## config.mk

```make
export PLATFORM = ihp-sg13g2
export DESIGN_NAME = truth_table_sweeper
export DESIGN_NICKNAME = d
export VERILOG_FILES = /design/src/rtl/truth_table_sweeper.sv
export SDC_FILE = /design/constraint.sdc
export NUM_CORES = 1
export LEC_CHECK = 0
export BUFFER_PORTS_ARGS = -buffer_cell sg13g2_buf_1
export CELL_PAD_IN_SITES_DETAIL_PLACEMENT = 2
export CELL_PAD_IN_SITES_GLOBAL_PLACEMENT = 2
export CORE_MARGIN = 35
export CORE_UTILIZATION = 41
export DETAILED_ROUTE_END_ITERATION = 7
export PLACE_DENSITY_LB_ADDON = 0.1
export SLEW_MARGIN = 5
export SYNTH_ARGS = -nofsm -noshare
export SYNTH_HDL_FRONTEND = slang
export SYNTH_SLANG_ARGS = --single-unit
```

## constraint.sdc

```tcl
create_clock -name clk -period 4.3 [get_ports clk]
set_input_delay 0.645 -clock clk [delete_from_list [all_inputs] [get_ports clk]]
set_output_delay 0.645 -clock clk [all_outputs]
set_load 0.02 [all_outputs]
```

## src/rtl/truth_table_sweeper.sv

```systemverilog
// truth_table_sweeper: sweeps all 2**N rows of a run-time SOP minterm mask and POS maxterm mask, streams per-row values and accumulates mismatch statistics
//   clk, reset           rising-edge clock, synchronous active-high reset
//   cfg_we/sel/data      mask write in IDLE (sel 0 = SOP minterms, 1 = POS maxterms), bit i = row i
//   start                begin a sweep (IDLE only)
//   busy, done           busy in SWEEP/DONE; done pulses for the single DONE cycle
//   out_valid/ready      row handshake; out_x/out_sop/out_pos/out_match describe the current row
//   mismatch_count       mismatching rows of the last sweep
//   first_mismatch       lowest mismatching row, 0 if none
//   any_mismatch         mismatch_count != 0
module truth_table_sweeper #(
    parameter int N = 4,
    localparam int R = 1 << N
) (
    input  logic         clk,
    input  logic         reset,
    input  logic         cfg_we,
    input  logic         cfg_sel,
    input  logic [R-1:0] cfg_data,
    input  logic         start,
    output logic         busy,
    output logic         done,
    output logic         out_valid,
    input  logic         out_ready,
    output logic [N-1:0] out_x,
    output logic         out_sop,
    output logic         out_pos,
    output logic         out_match,
    output logic [N:0]   mismatch_count,
    output logic [N-1:0] first_mismatch,
    output logic         any_mismatch
);
    typedef enum logic [1:0] {IDLE, SWEEP, DONE} state_t;
    localparam logic [N-1:0] LAST = N'(R - 1);
    state_t state, state_n;
    logic [R-1:0] sop_mask, pos_mask;
    logic [N-1:0] idx, first;
    logic [N:0] cnt;
    logic sop_bit, pos_bit, accept;
    always_comb begin
        sop_bit = sop_mask[idx];
        pos_bit = !pos_mask[idx];
        accept = state == SWEEP && out_ready;
        state_n = (state == IDLE && start) ? SWEEP :
                  (accept && idx == LAST) ? DONE :
                  (state == DONE) ? IDLE : state;
        // every output is forced low while reset is asserted, before the registers clear
        busy = !reset && state != IDLE;
        done = !reset && state == DONE;
        out_valid = !reset && state == SWEEP;
        out_x = reset ? '0 : idx;
        out_sop = !reset && sop_bit;
        out_pos = !reset && pos_bit;
        out_match = !reset && sop_bit == pos_bit;
        mismatch_count = reset ? '0 : cnt;
        first_mismatch = reset ? '0 : first;
        any_mismatch = !reset && cnt != '0;
    end
    always_ff @(posedge clk) begin
        if (reset) begin
            state <= IDLE;
            sop_mask <= '0;
            pos_mask <= '0;
            idx <= '0;
            cnt <= '0;
            first <= '0;
        end else begin
            state <= state_n;
            if (state == IDLE && cfg_we && !cfg_sel) sop_mask <= cfg_data;
            if (state == IDLE && cfg_we && cfg_sel) pos_mask <= cfg_data;
            if (state == IDLE && start) begin
                idx <= '0;
                cnt <= '0;
                first <= '0;
            end else if (accept) begin
                // the increment past the last row wraps to 0, leaving IDLE presenting row 0
                idx <= idx + 1'b1;
                if (sop_bit != pos_bit) begin
                    cnt <= cnt + 1'b1;
                    if (cnt == '0) first <= idx;
                end
            end
        end
    end
endmodule

```

=== Word-level counts from Yosys, hierarchy flattened ===
Index checks and enable logic that the tools add are counted.

* Add/sub/neg operators: 2
* Eq/ne operators: 5
* Bitwise operators: 0
* Shifts and indexed selects: 0
* Div/mod/pow operators: 0
* Multipliers: 0
* Mux-type cells: 10
* Reduce and logical (&&, ||, !) cells: 25
* Order comparisons: 1

{| class="wikitable"
|+ Operators by type and width
! operator !! count
|-
| $logic_and A1 B1 Y1 || 13
|-
| $bmux W1 S4 || 2
|-
| $mux W4 || 2
|-
| $add A5 B1 Y5 const B || 1
|-
| $logic_not A5 Y1 || 1
|-
| $lt A4 B5 Y1 const B || 1
|-
| $mux W5 || 1
|-
| $reduce_bool A5 Y1 || 1
|-
| $add A4 B1 Y4 const B || 1
|-
| $eq A4 B4 Y1 const B || 1
|-
| $mux W2 || 2
|-
| $reduce_bool A2 Y1 || 2
|-
| $logic_not A1 Y1 || 3
|-
| $mux W1 || 3
|-
| $reduce_and A3 Y1 || 1
|-
| $reduce_bool A3 Y1 || 1
|-
| $eq A2 B1 Y1 const B || 1
|-
| $eq A2 B2 Y1 const B || 1
|-
| $logic_not A2 Y1 || 1
|-
| $reduce_and A2 Y1 || 1
|-
| $reduce_or A2 Y1 || 1
|-
| $eq A1 B1 Y1 || 1
|-
| $ne A1 B1 Y1 || 1
|}

* Bits in latches: 0
* Word-level logic and storage cells: 50
* Memory bits (writable): 0
* Memories: 0
* Input port bits: 22
* Bits in registers: 47
* ROM bits: 0

=== Logic depth before layout (Yosys ltp) ===
Gate-level depths: netlist (run 1).

* Depth in word-level cells: 5
* Mapped depth: 8

=== Worst setup path after synthesis (run 1) ===
No wires, ideal clock.

* Path kind: flip-flop to output port
* From: register idx[1]
* To: output out_match
* Required time: 3.655 ns
* Cell stages (with the launch flop): 8
* Path slack: 2.455 ns
* Arrival time: 1.200 ns
* Path through: dfrbpq_1 -> buf_16 -> mux4_1 -> mux2_1 -> and2_2 -> o21ai_1 -> nand2_1 -> nor2_1

* Cells in the longest elaborated chain, start to end: 5

{| class="wikitable"
|+ RTL lines
! what !! RTL line !! source
|-
| start: declaration || 36 || <nowiki>logic [N-1:0] idx, first;</nowiki>
|-
| start signal: assignment || 76 || <nowiki>idx <= idx + 1'b1;</nowiki>
|-
| $bmux W1 S4 || 41 || <nowiki>pos_bit = !pos_mask[idx];</nowiki>
|-
| $mux W1 (implied by the code) || 41 ||
|-
| $logic_not A1 Y1 || 41 ||
|-
| $eq A1 B1 Y1 (*) || 53 || <nowiki>out_match = !reset && sop_bit == pos_bit;</nowiki>
|-
| $logic_and A1 B1 Y1 (*) || 53 ||
|-
| end: declaration || 27 || <nowiki>output logic out_match,</nowiki>
|}

Every way passes the cells marked *; elsewhere a longest branch is shown, timed or not. The select of a mux whose other input is x is not followed.

=== Worst setup path after layout (run 1) ===
Same ends and word-level chain as after synthesis.

==> flow_results.org, run 1 <==
** STA
- Number of max-fanout violations in the final report :: 0
- Share of the clock period used by the worst path after layout :: 61.2%
- The number of hold violations in the final report was 0.
- Actual slew at the worst max-slew pin :: 347 ps
- For the finished layout, the period the worst path requires is 2630 ps.
- Setup repair after global routing left no endpoint under its margin.
- For the final database, setup skew stands at 5.12 ps.
- In this run the tightest slew margin relative to its limit is 86.2%.
- Final setup violation count :: 0
- The number of pins exceeding their max-slew limit in the final report is 0.
- Final sum of negative setup slack :: 0 ps
- Derived from the worst setup path, the maximum achievable clock frequency is approximately 0.38 GHz.

** GRT
- The first global-routing pass estimated 14900 um of wire.
- Maximum number of pins on one net before global-route repair :: 9
- Total grt overflow :: 0
- Across every metal layer, demand over resource in global routing totals 4.24%.
- Number of global-route vias before repair :: 2249
- Initial antenna violation count :: 0

** Route
- Final ANT Viol Nets :: 0
- Via count :: 1992
- Sum of Metal3 wire segment lengths after detailed routing :: 4050 um
- Metal2 Wirelength :: 5620 um
- Detail-routed net length per standard cell :: 25.9 um
- The first routing iteration left 147 violations.
- # DRC :: 0
- After detailed routing, the total wire length is slightly below 10000 um.
- TritonRoute pass-1 iters :: 4
- Wire segments on Metal4 add up to 31 um in the final route.
- Vias per cell :: 5.33

** Placed design
- Once placement finished, the instance area stood at 5200 um^2.
- Routability-driven placement congestion ratio :: 0.484
- Including well taps, the total number of placed cells is roughly 360.
- Input and output buffers added on the ports amount to 41.
- DP Wirelength :: 8000 um

** Critical path
- The worst register-to-register path begins at idx[1].
- Top fanout value on the critical path :: 8
- Reg2Reg Capture Point :: first[0]
- By startpoint and endpoint, the worst setup path is classified as reg2out.
- Register-to-register setup slack :: 2360 ps
- At the worst endpoint, the required time is 3650 ps.
- Counting cells, the worst reg-to-reg path comes to 8.
- The worst setup path is launched from a flop.
- At the worst endpoint, the arrival time is 1980 ps.
- The worst setup path is captured at a primary output.
- Critical Path Source :: idx[1]

** Run status
- The run finished with clean final reports.

** Logic synthesis
- Syn Inst Count :: around 280
- The synthesized netlist occupies a cell area of 4620 um^2.
- After synthesis, the netlist uses 31 different library cells.
- After Yosys synthesis, XOR and XNOR cells account for 1.26% of the synthesized area.
- Complex-gate fraction of the synthesized area :: 8.68%
- Simple-gate share of the synthesized area :: 24.1%
- After synthesis, flip-flops and latches occupy 49.8% of the total area.
- After synthesis, the mean cell area works out to about 17 um^2.
- In this run, synthesis produced a sequential element count of 47.
- Yosys warnings :: 1
- Combinational family with the most area after synthesis :: simple AND/OR/NAND/NOR gates
- Proportion of synthesized area in mux cells :: about 11%

** Floorplanning
- Initial Util :: 42.7%
- Die boundary height :: 176 um
- Die area :: just over 30000 um^2
- The floorplan step set the die width to 176 um.
- Number of rows in the core area :: 27
- Across the placement rows, the number of tap cells is 0.
- Core area :: 10800 um^2
- Num ports :: 42

** Clock tree
- Clock-pin slew was measured on the worst setup and hold paths at 50 ps.
- Post-CTS repair changed the size of 0 cells.
- Clock tree from TritonCTS :: built
- Number of sinks driven by the clock tree :: 47
- Clock Root Buffer :: buf_4
- In this run the deepest clock path goes through 2 buffers.
- Total CTS buffers :: 9
- The clock tree synthesis step divided the H-tree into 3 levels.
- Hold-fix buffer count after cts :: 0
- Number of buffers inserted by post-CTS setup repair :: 0
- Clock latency on the worst-skew pair, taken at its later pin, is roughly 230 ps.

** Worst hold path
- Counting instances, the worst hold path has a depth of 2.
- Hold WC Path Type :: reg2reg
- Worst hold start :: sop_mask[1]
- The path with the worst hold slack has its endpoint at sop_mask[1].

** Final layout
- Fraction of final layout cells with drive strength greater than 1 :: 3.21%
- Once layout is done, the placed cells without fillers occupy 5330 um^2.
- Layout overhead on the synthesized area :: 15.4%
- # diodes :: 0
- Final Net Count :: roughly 400
- Final Instance Count excl. Fillers :: 374

** Power
- In this run the power density over the cells is 160 nW/um^2.
- Across the VDD grid, the largest voltage drop is 1.38 mV.
- Leakage dissipation :: 0.346 uW

** Run
- Across the run, the number of max-cap violations was 0.
==> layer usage <==
layer   GRT usage [%]  share of wire [%]  vias to the layer above
Metal1              -                  -                     1107
Metal2           11.2                 58                      877
Metal3           6.25                 42                        8
Metal4              0               0.32                        0
Metal5              0                  0                        -
==> flip-flops by register name, summed over array words and instances, names as in the netlist <==
register	cells
idx	4
pos_mask	16
state	2
cnt	5
sop_mask	16
first	4
==> critical path, cell delays in order, from the launching register on <==
cell      delay (ps)
dfrbpq_1         190
buf_1            170
buf_1            270
mux4_1           290
mux2_1           120
and2_2           100
o21ai_1          300
nand2_1          120
nor2_1            70
buf_1            130
==> logic make-up (layout without fill, tap and decap cells) <==
| logic type | Yosys count | after routing |
|---|---|---|
| AO/OA/AOI/OAI | 43 | 43 |
| XOR/XNOR | 4 | 4 |
| buffers and inverters | 25 | 76 |
| flip-flops | 47 | 47 |
| multiplexers | 19 | 19 |
| other | 1 | 47 |
| AND/OR/NAND/NOR | 138 | 138 |
==> worst max path at each step <==
| stage | to | depth (start not counted) |
|---|---|---|
| after floorplan | out_match | 7 |
| after global placement | out_match | 9 |
| after detailed placement | out_match | 9 |
| after CTS | out_match | 9 |
| after global routing | out_match | 9 |
| final | out_match | 9 |
==> power by group <==
group          internal [uW]  switching [uW]
clock                   77.8            99.3
combinational           23.3            39.1
sequential               607            5.65
total                    708             144
==> layout make-up <==
| type | instances | area [um^2] |
|---|---|---|
| sequential | 47 | 2300 |
| inverter | 3 | 16.3 |
| clock buffer | 9 | 131 |
| clock inverter | 1 | 5.44 |
| tie | 47 | 341 |
| multi-input combinational | 204 | 2080 |
| timing repair buffer | 63 | 457 |
| fill | 734 | 5490 |
==> metrics by stage <==
stage	hold slack, ps	worst slack, ps	util [%]	power [uW]
after global placement	290	1970	48.0	682
final	303	1670	49.3	853
after detailed placement	293	1910	48.0	684
after global routing	324	1490	49.3	885
after CTS	307	1640	49.3	861
after floorplan	277	2460	-	663
==> Yosys cell counts <==
library cell  number  area share [%]
nand2_1           72              11
dfrbpq_1          47              50
a21oi_1           39             7.7
nor2_1            21             3.3
buf_1             17             2.7
and2_1            15             2.9
nor2b_1           15             2.9
mux2_1            11             4.3
mux4_1             8             6.6
inv_1              3            0.35
nand3_1            3            0.59
buf_2              2            0.39
buf_4              2            0.63
nand4_1            2            0.47
nor3_1             2            0.39
xnor2_1            2            0.63
xor2_1             2            0.63
a21o_1             1            0.27
a21oi_2            1            0.31
a22oi_1            1            0.23
and2_2             1            0.24
and3_1             1            0.27
and4_1             1            0.31
buf_16             1            0.98
nand2b_1           1            0.20
nor4_1             1            0.24
nor4_2             1            0.47
o21ai_1            1            0.20
or2_1              1            0.20
or3_1              1            0.27
tiehi              1            0.16
==> layout by cell type, fill, tap and decap left out, types with 3 or more instances in the layout <==
cell type / synthesis / layout
mux4_1: 8 / 8
buf_1: 17 / 63
tiehi: 1 / 47
nor2b_1: 15 / 15
nand3_1: 3 / 3
a21oi_1: 39 / 39
nand2_1: 72 / 72
dfrbpq_1: 47 / 47
inv_1: 3 / 4
and2_1: 15 / 15
buf_4: 2 / 9
nor2_1: 21 / 21
mux2_1: 11 / 11
(Power assumes the default switching activity.)
==> inputs of run 2 (changes only) <==
Settings changed: ABC_AREA set to 1, CORE_UTILIZATION 41 to 36.
Clock period 4.3 ns to 2.5 ns, I/O delays scaled along.
==> run 2 against run 1 <==
- combinational power is 130% higher
- register-to-register slack worse by 1800 ps
- total power is 79% higher
- sequential cell count stayed put
- largest cell class unchanged
==> flow_results.org, run 2 <==
** Power
- The switching share of power was 18.6% (+1.7 points).
- The clock share of power came to 20.1% (-0.7 points).
- The power per cell area was 266 nW/um^2 (+67%).
- The standby leakage power is 0.478 uW (+38%).
- The worst vdd rail ir drop is 4.44 mV (+220%).
- The combinational share of power came to 9.6% (+2.3 points).
- Int Pwr :: 1240 uW (+75%)
- The net switching power of the design was 284 uW (+97%).
- Share of total power in sequential cells :: 70.3% (-1.6 points)

** Logic synthesis
- After synthesis, the most frequently instantiated cells are dfrbpq_1 (47), nor2_1 (47), nand2_1 (45).
- Yosys attributes the largest share of cell area to dfrbpq_1 (46%), a21oi_1 (7.4%), nor2_1 (6.8%), nand2_1 (6.5%), o21ai_1 (6.5%).
- Fraction of the yosys area taken by sequential cells :: 45.8% (-4.0 points)
- Largest area contributor in the netlist :: dfrbpq_1
- Syn avg cell area :: 13.9 um^2 (-17%)
- The distinct cell type count after synthesis was 25 (-19%).
- The number of standard cells after synthesis came to 361 (+30%).
- Synthesized flop and latch total :: 47 (unchanged)
- Yosys warnings :: 1 (unchanged)
- The top-area cell type share of the netlist area is 45.8% (-4.0 points).
- For this run, the leading register cell type out of synthesis is dfrbpq_1.
- Cell area after synthesis :: 5030 um^2 (+8.8%)

** STA
- The number of hold violations in the final report is 0 (unchanged).
- Time the worst path needs with I/O delays and setup :: 2040 ps
- The final critical path takes up between 80% and 90% of the cycle.
- The relative max-transition margin was 84.0% (-2.2 points).
- Final sum of negative setup slack :: 0 ps (unchanged)
- Final setup violation count :: 0 (unchanged)
- Max-slew violation count :: 0 (unchanged)
- Based on the critical path, the design can be clocked at up to 0.490 GHz.
- Setup skew after layout :: 8.44 ps (+3.32 ps)
- Actual slew at the worst max-slew pin :: 401 ps (+54.5 ps)
- Setup repair after global routing left no endpoint under its margin.
- The number of max-fanout violations in the final report is 0 (unchanged).

** Critical path
- The worst register-to-register path begins at idx[0].
- Data required time of the critical path :: 2120 ps (-1530 ps)
- Setup Crit Path Kind :: reg2out
- The register-to-register setup slack was 580 ps (-1780 ps).
- Crit path launch type :: flop
- Reg2Reg Depth :: 14 (+6)
- Worst path arrival time :: 1670 ps (-310 ps)
- Endpoint kind of the worst setup timing path :: primary output
- In this run the critical register-to-register path is captured at first[1].
- Top fanout value on the critical path :: 8 (unchanged)

** Floorplanning
- Number of rows in the core area :: 30 (+11%)
- The top-level port count came to 42 (unchanged).
- Die X :: 188 um (+6.8%)
- Die area :: 35400 um^2 (+14%)
- The initial cell density of the core is 37.5% (-5.2 points).
- The inserted tap cell count came to 0 (unchanged).
- The total core area was 13400 um^2 (+24%).
- The vertical die dimension came to 188 um (+6.8%).

** Route
- Wire length after detailed routing :: 11800 um (+22%)
- # DRC :: 0 (unchanged)
- Detail-routed net length per standard cell :: 25.4 um (-2.2%)
- The Metal3 layer wire length in the routed design was 5180 um (+28%).
- Vias per cell :: 5.23 (-1.8%)
- Uppermost routed layer :: Metal4
- Final ANT Viol Nets :: 0 (unchanged)
- TritonRoute pass-1 iters :: 4 (unchanged)
- The number of DRC markers in iteration 0 was 112 (-24%).
- The routed length on Metal2 is 6580 um (+17%).
- The wire length on Metal4 is 85 um (+170%).
- The via count was 2442 (+23%).

** Worst hold path
- Worst hold start :: pos_mask[5]
- Hold endpoint :: pos_mask[5]
- Hold WC Path Type :: reg2reg
- Worst hold path stage count :: 2 (unchanged)

** Clock tree
- The post-cts hold buffer count is 0 (unchanged).
- Number of buffers inserted by post-CTS setup repair :: 0 (unchanged)
- In this run the clock root is driven by a buf_4.
- Clock tree from TritonCTS :: built
- The number of clock sinks came to 47 (unchanged).
- Total CTS buffers :: 9 (unchanged)
- CTS H-tree depth :: 3 (unchanged)
- Clock-pin slew on the worst setup and hold paths :: 50 ps (about the same)
- Clock Latency Late Sink :: 240 ps (about the same)
- The deepest clock path buffer count came to 2 (unchanged).
- Post-cts repair resize count :: 0 (unchanged)

** Placed design
- The post-DP HPWL is 9870 um (+23%).
- Routability-driven placement congestion ratio :: 0.495 (+2.4%)
- Port buffer count :: 41 (unchanged)

** GRT
- The overall track demand over capacity in global routing came to 4.54% (+0.30 points).
- Maximum number of pins on one net before global-route repair :: 9 (unchanged)
- Total grt overflow :: 0 (unchanged)
- The first-pass GRT wire length came to 18500 um (+24%).
- Number of global-route vias before repair :: 2724 (+21%)
- Initial antenna violation count :: 0 (unchanged)

** Final layout
- Fraction of final layout cells with drive strength greater than 1 :: 8.99% (+5.8 points)
- Final Net Count :: 490 (+23%)
- The largest registers in the layout are pos_mask: 16 flops, sop_mask: 16 flops, cnt: 5 flops.
- Commonest cells after routing, fill and taps aside :: buf_1 (68), nor2_1 (47), dfrbpq_1 (47), tiehi (47)
- The count of inserted antenna diode cells is 0 (unchanged).
- Layout overhead on the synthesized area :: 13.9%
- Most common cell after layout, fill and taps aside :: buf_1
- The share of the core filled with cells in the final layout is 42.8% (-6.5 points).
- Fillcell total :: 968 (+32%)

** Run status
- The flow ran to the end, and the final reports show no timing, DRC or antenna violations.

** Run
- Max_cap viols :: 0 (unchanged)
[run 2: changes by cell type in the layout (fill, tap and decap cells not counted), sizes merged, moves of 8 or more]
cell,previous run,this run
mux4,8,0
mux2,11,0
and2,16,0
nand2,72,59
o21ai,1,36
inv,4,50
nand3,3,26
nor2,21,57
[run 2: cells by family after synthesis]
logic type / share of synthesized area (%)
xor gates and xnor gates: 1.16
and+or+nand+nor: 28.1
DFF: 45.8
other: 0.144
buffers and inverters: 10.9
AOI/OAI and AO/OA: 13.9
[run 2: worst max-delay path by stage]
stage / start / end / slack [ps]
final: idx[0] / out_match / 460
after global routing: idx[0] / out_match / 260
after CTS: idx[0] / out_match / 410
after detailed placement: idx[0] / first[1] / 590
after global placement: idx[0] / first[1] / 680
after floorplan: idx[1] / out_match / 1100
[run 2: cell type report]
| cell class | count | area [um^2] | share of cell area, % |
|---|---|---|---|
| Sequential cell | 47 | 2300 | 40.2 |
| Multi-Input combinational cell | 246 | 2170 | 37.8 |
| Timing Repair Buffer | 68 | 494 | 8.62 |
| Tie cell | 47 | 341 | 5.96 |
| Inverter | 49 | 287 | 5.01 |
| Clock buffer | 9 | 131 | 2.28 |
| Clock inverter | 1 | 5.44 | 0.0951 |
[run 2: worst max-delay path, cell delays in order, from the launching register on]
cell and delay (ps):
dfrbpq_1 250, buf_1 230, buf_1 210, nand3_1 140, nand2_1 60, nor2b_1 40, nand2_1 40, nand2_1 60
nor2b_1 80, nor2_2 60, nand2_2 40, nand2_2 50, nor2_1 50, buf_1 140
[run 2: per-layer routing]
metal / vias up / GRT usage (%)
Metal5: - / 0
Metal4: 0 / 0
Metal1: 1359 / -
Metal3: 12 / 7.23
Metal2: 1071 / 11.4
[run 2: power by group through the flow]
stage	Clock [uW]	Sequential (uW)	Combinational [uW]
after global placement	0	1090	145
after detailed placement	0	1090	148
after floorplan	0	1080	106
final	307	1070	146
after CTS	321	1070	149
after global routing	346	1070	170
[run 2: per-stage QoR]
step | power (uW) | std cells | hold WS (ps) | cell area [um^2] | setup slack, ps
after detailed placement | 1230 | 457 | 285 | 5590 | 591
after global routing | 1590 | 467 | 318 | 5730 | 262
after CTS | 1540 | 467 | 300 | 5730 | 409
final | 1530 | 467 | 295 | 5730 | 458
after floorplan | 1190 | 407 | 265 | 5360 | 1100
after global placement | 1230 | 457 | 277 | 5590 | 678
==> inputs of run 3 (changes only) <==
Settings changed: CORE_UTILIZATION 36 to 33.
Clock period 2.5 ns to 1.7 ns, I/O delays scaled along.
==> run 3 against run 2 <==
- critical path depth decreased by 1
- sequential power increased by 48%
- routed wire length increased by 4.9%
- global-route usage about the same
- core utilization decreased by 1.2 points
- total power increased by 49%
- cell count increased by 3.4%
- clock power increased by 47%
- combinational power increased by 67%
- clock skew decreased by 2.1 ps
- critical endpoint unchanged
- largest cell class unchanged
==> flow_results.org, run 3 (synthesis results as in run 2) <==
** Route
- The wire length per cell was 25.7 um (+1.5%).
- The number of DRC markers in iteration 0 was 78 (-30%).
- Vias per cell :: 5.20 (-0.62%)
- The number of routed nets with antenna violations came to 0 (unchanged).
- The via count is 2510 (+2.8%).
- TritonRoute pass-1 iters :: 4 (unchanged)
- The DRC violations left came to 0 (unchanged).
- Wire length after detailed routing :: 12400 um (+4.9%)

** Final layout
- # diodes :: 0 (unchanged)
- In the layout the commonest cells are buf_1 (70), tiehi (47), inv_1 (45), dfrbpq_1 (45), nand2_1 (43).
- Largest registers in the final layout :: pos_mask: 16 flops, sop_mask: 16 flops, cnt: 5 flops
- The share of the core filled with cells in the final layout came to 41.5% (-1.2 points).
- Final design area excluding fillers :: 6010 um^2 (+4.9%)
- Fraction of final layout cells with drive strength greater than 1 :: 14.3% (+5.3 points)
- The number of nets in the layout came to 506 (+3.3%).
- Most common cell after layout, fill and taps aside :: buf_1
- Relative to the synthesized area, the layout overhead comes to 19.5%.

** STA
- The transition time of the tightest slew-check pin came to 391 ps (-9.84 ps).
- The number of max-fanout violations in the final report is 0 (unchanged).
- Subtracting the final worst setup slack from the clock period gives 1600 ps.
- The total of endpoints with negative setup slack in the final report came to 0 (unchanged).
- The worst-case hold slack came to 220 ps (-75.1 ps).
- The setup TNS came to 0 ps (unchanged).
- The relative max-transition margin was 84.4% (+0.39 points).
- Number of hold violations in the final report :: 0 (unchanged)
- Max-slew violation count :: 0 (unchanged)
- Setup skew after layout :: 6.33 ps (-2.10 ps)
- Timing would allow up to around 0.63 GHz.
- Setup repair after global routing missed its margin :: yes
- Share of the clock period used by the worst path after layout :: 94.0%

** GRT
- Maximum number of pins on one net before global-route repair :: 9 (unchanged)
- Initial antenna violation count :: 0 (unchanged)
- The number of global-route vias before repair came to 2794 (+2.6%).
- Overall global routing resource usage :: 4.52% (-0.024 points)
- Total grt overflow :: 0 (unchanged)
- Wire length of the first global-routing pass :: 18900 um (+2.3%)

** Critical path
- The data required time of the worst path came to 1440 ps (-680 ps).
- The worst setup path is captured at a primary output.
- The largest fanout on the critical path is 6 (-2).
- The arrival time at the worst endpoint came to 1340 ps (-330 ps).
- Crit path launch type :: flop
- The critical path is of the reg2out type.

** Power
- The clock share of power was 19.8% (-0.3 points).
- Int Pwr :: 1840 uW (+49%)
- The standby leakage power is 0.529 uW (+11%).
- The net switching power of the design was 428 uW (+51%).
- Pwr Density :: 378 nW/um^2 (+42%)
- The worst vdd rail ir drop is 5.27 mV (+19%).
- Share of total power in combinational logic :: 10.7% (+1.1 points)
- The switching share of power came to 18.8% (+0.21 points).
- Share of total power in sequential cells :: 69.5% (-0.8 points)

** Placed design
- Cell area after placement :: 5600 um^2 (+0.19%)
- Routability-driven placement congestion ratio :: 0.502 (+1.4%)
- The post-DP HPWL was 9980 um (+1.1%).
- Port buffer count :: 41 (unchanged)

** Floorplanning
- Die boundary height :: 193 um (+2.8%)
- The inserted tap cell count was 0 (unchanged).
- Die X :: 193 um (+2.8%)
- The total core area came to 14500 um^2 (+8.0%).
- The die area is 37400 um^2 (+5.7%).
- The number of cell rows came to 31 (+3.3%).
- Num ports :: 42 (unchanged)
- The initial cell density of the core is 34.8% (-2.8 points).

** Run
- The max-cap violation count came to 0 (unchanged).

** Clock tree
- Longest Clk Path Bufs :: 2 (unchanged)
- The cell sitting at the root of the clock tree is a buf_4.
- The number of buffers created by CTS came to 9 (unchanged).
- Hold-fix buffer count after cts :: 0 (unchanged)
- Clock Latency Late Sink :: 240 ps (about the same)
- The CTS clock-pin slew for the worst setup and hold paths came to 50 ps (about the same).
- TritonCTS built the clock tree.
- CTS H-tree depth :: 3 (unchanged)
- The number of clock sinks came to 47 (unchanged).

** Run status
- Status :: completed

** Worst hold path
- In this run the worst hold path is classified as in2reg.
-- run 3: area by class of cell --
cell class | instances | area, um^2
clock inverter | 1 | 5.44
tie | 47 | 341
timing repair buffer | 84 | 728
multi-input combinational | 246 | 2210
clock buffer | 9 | 131
fill | 1048 | 8450
sequential | 47 | 2310
inverter | 49 | 287
-- run 3: per-layer routing --
metal	routed length [um]	vias to the layer above	global-route usage, %
Metal1	-	1387	-
Metal2	6810	1109	10.9
Metal3	5590	14	7.51
Metal4	29	0	0
Metal5	0	-	0
-- run 3: power by group through the flow --
stage          logic [uW]  clock network (uW)  registers (uW)
6_report              244                 450            1580
5_1_grt               279                 513            1580
4_1_cts               226                 469            1580
3_5_place_dp          222                   0            1600
3_3_place_gp          216                   0            1600
2_1_floorplan         156                   0            1590
-- run 3: repair_timing --
action                     4_1_cts  5_1_grt
setup buffers                    0       16
setup endpoints to repair        1        2
gates cloned                     0        0
pin swaps                        0       12
resized for setup                9       18
-- run 3: path summary, 6_finish.rpt --
kind	cells after the start	end	slack, ps	from
worst max-delay path	12	out_match	100	idx[0]
worst min register to register	2	pos_mask[12]	290	pos_mask[12]
worst max register to register	16	first[1]	110	idx[0]
worst min-delay path	3	state[0]	220	start
-- run 3: worst max-delay path, cell delays in order (launching register included) --
cell and delay [ps]:
dfrbpq_2 270, inv_8 60, nand2_2 40, buf_4 110
buf_1 70, nor2_1 30, nor3_1 140, nor2_2 70
nor2_2 70, nand2_2 60, nand2_2 60, nor2_2 50
buf_8 90
-- run 3: metrics by stage --
stage	setup WS [ps]	total power, uW	std cells
after detailed placement	113	1820	457
final	102	2270	483
after global placement	140	1810	457
after global routing	-37.7	2370	483
after floorplan	420	1750	407
after CTS	17.4	2270	467
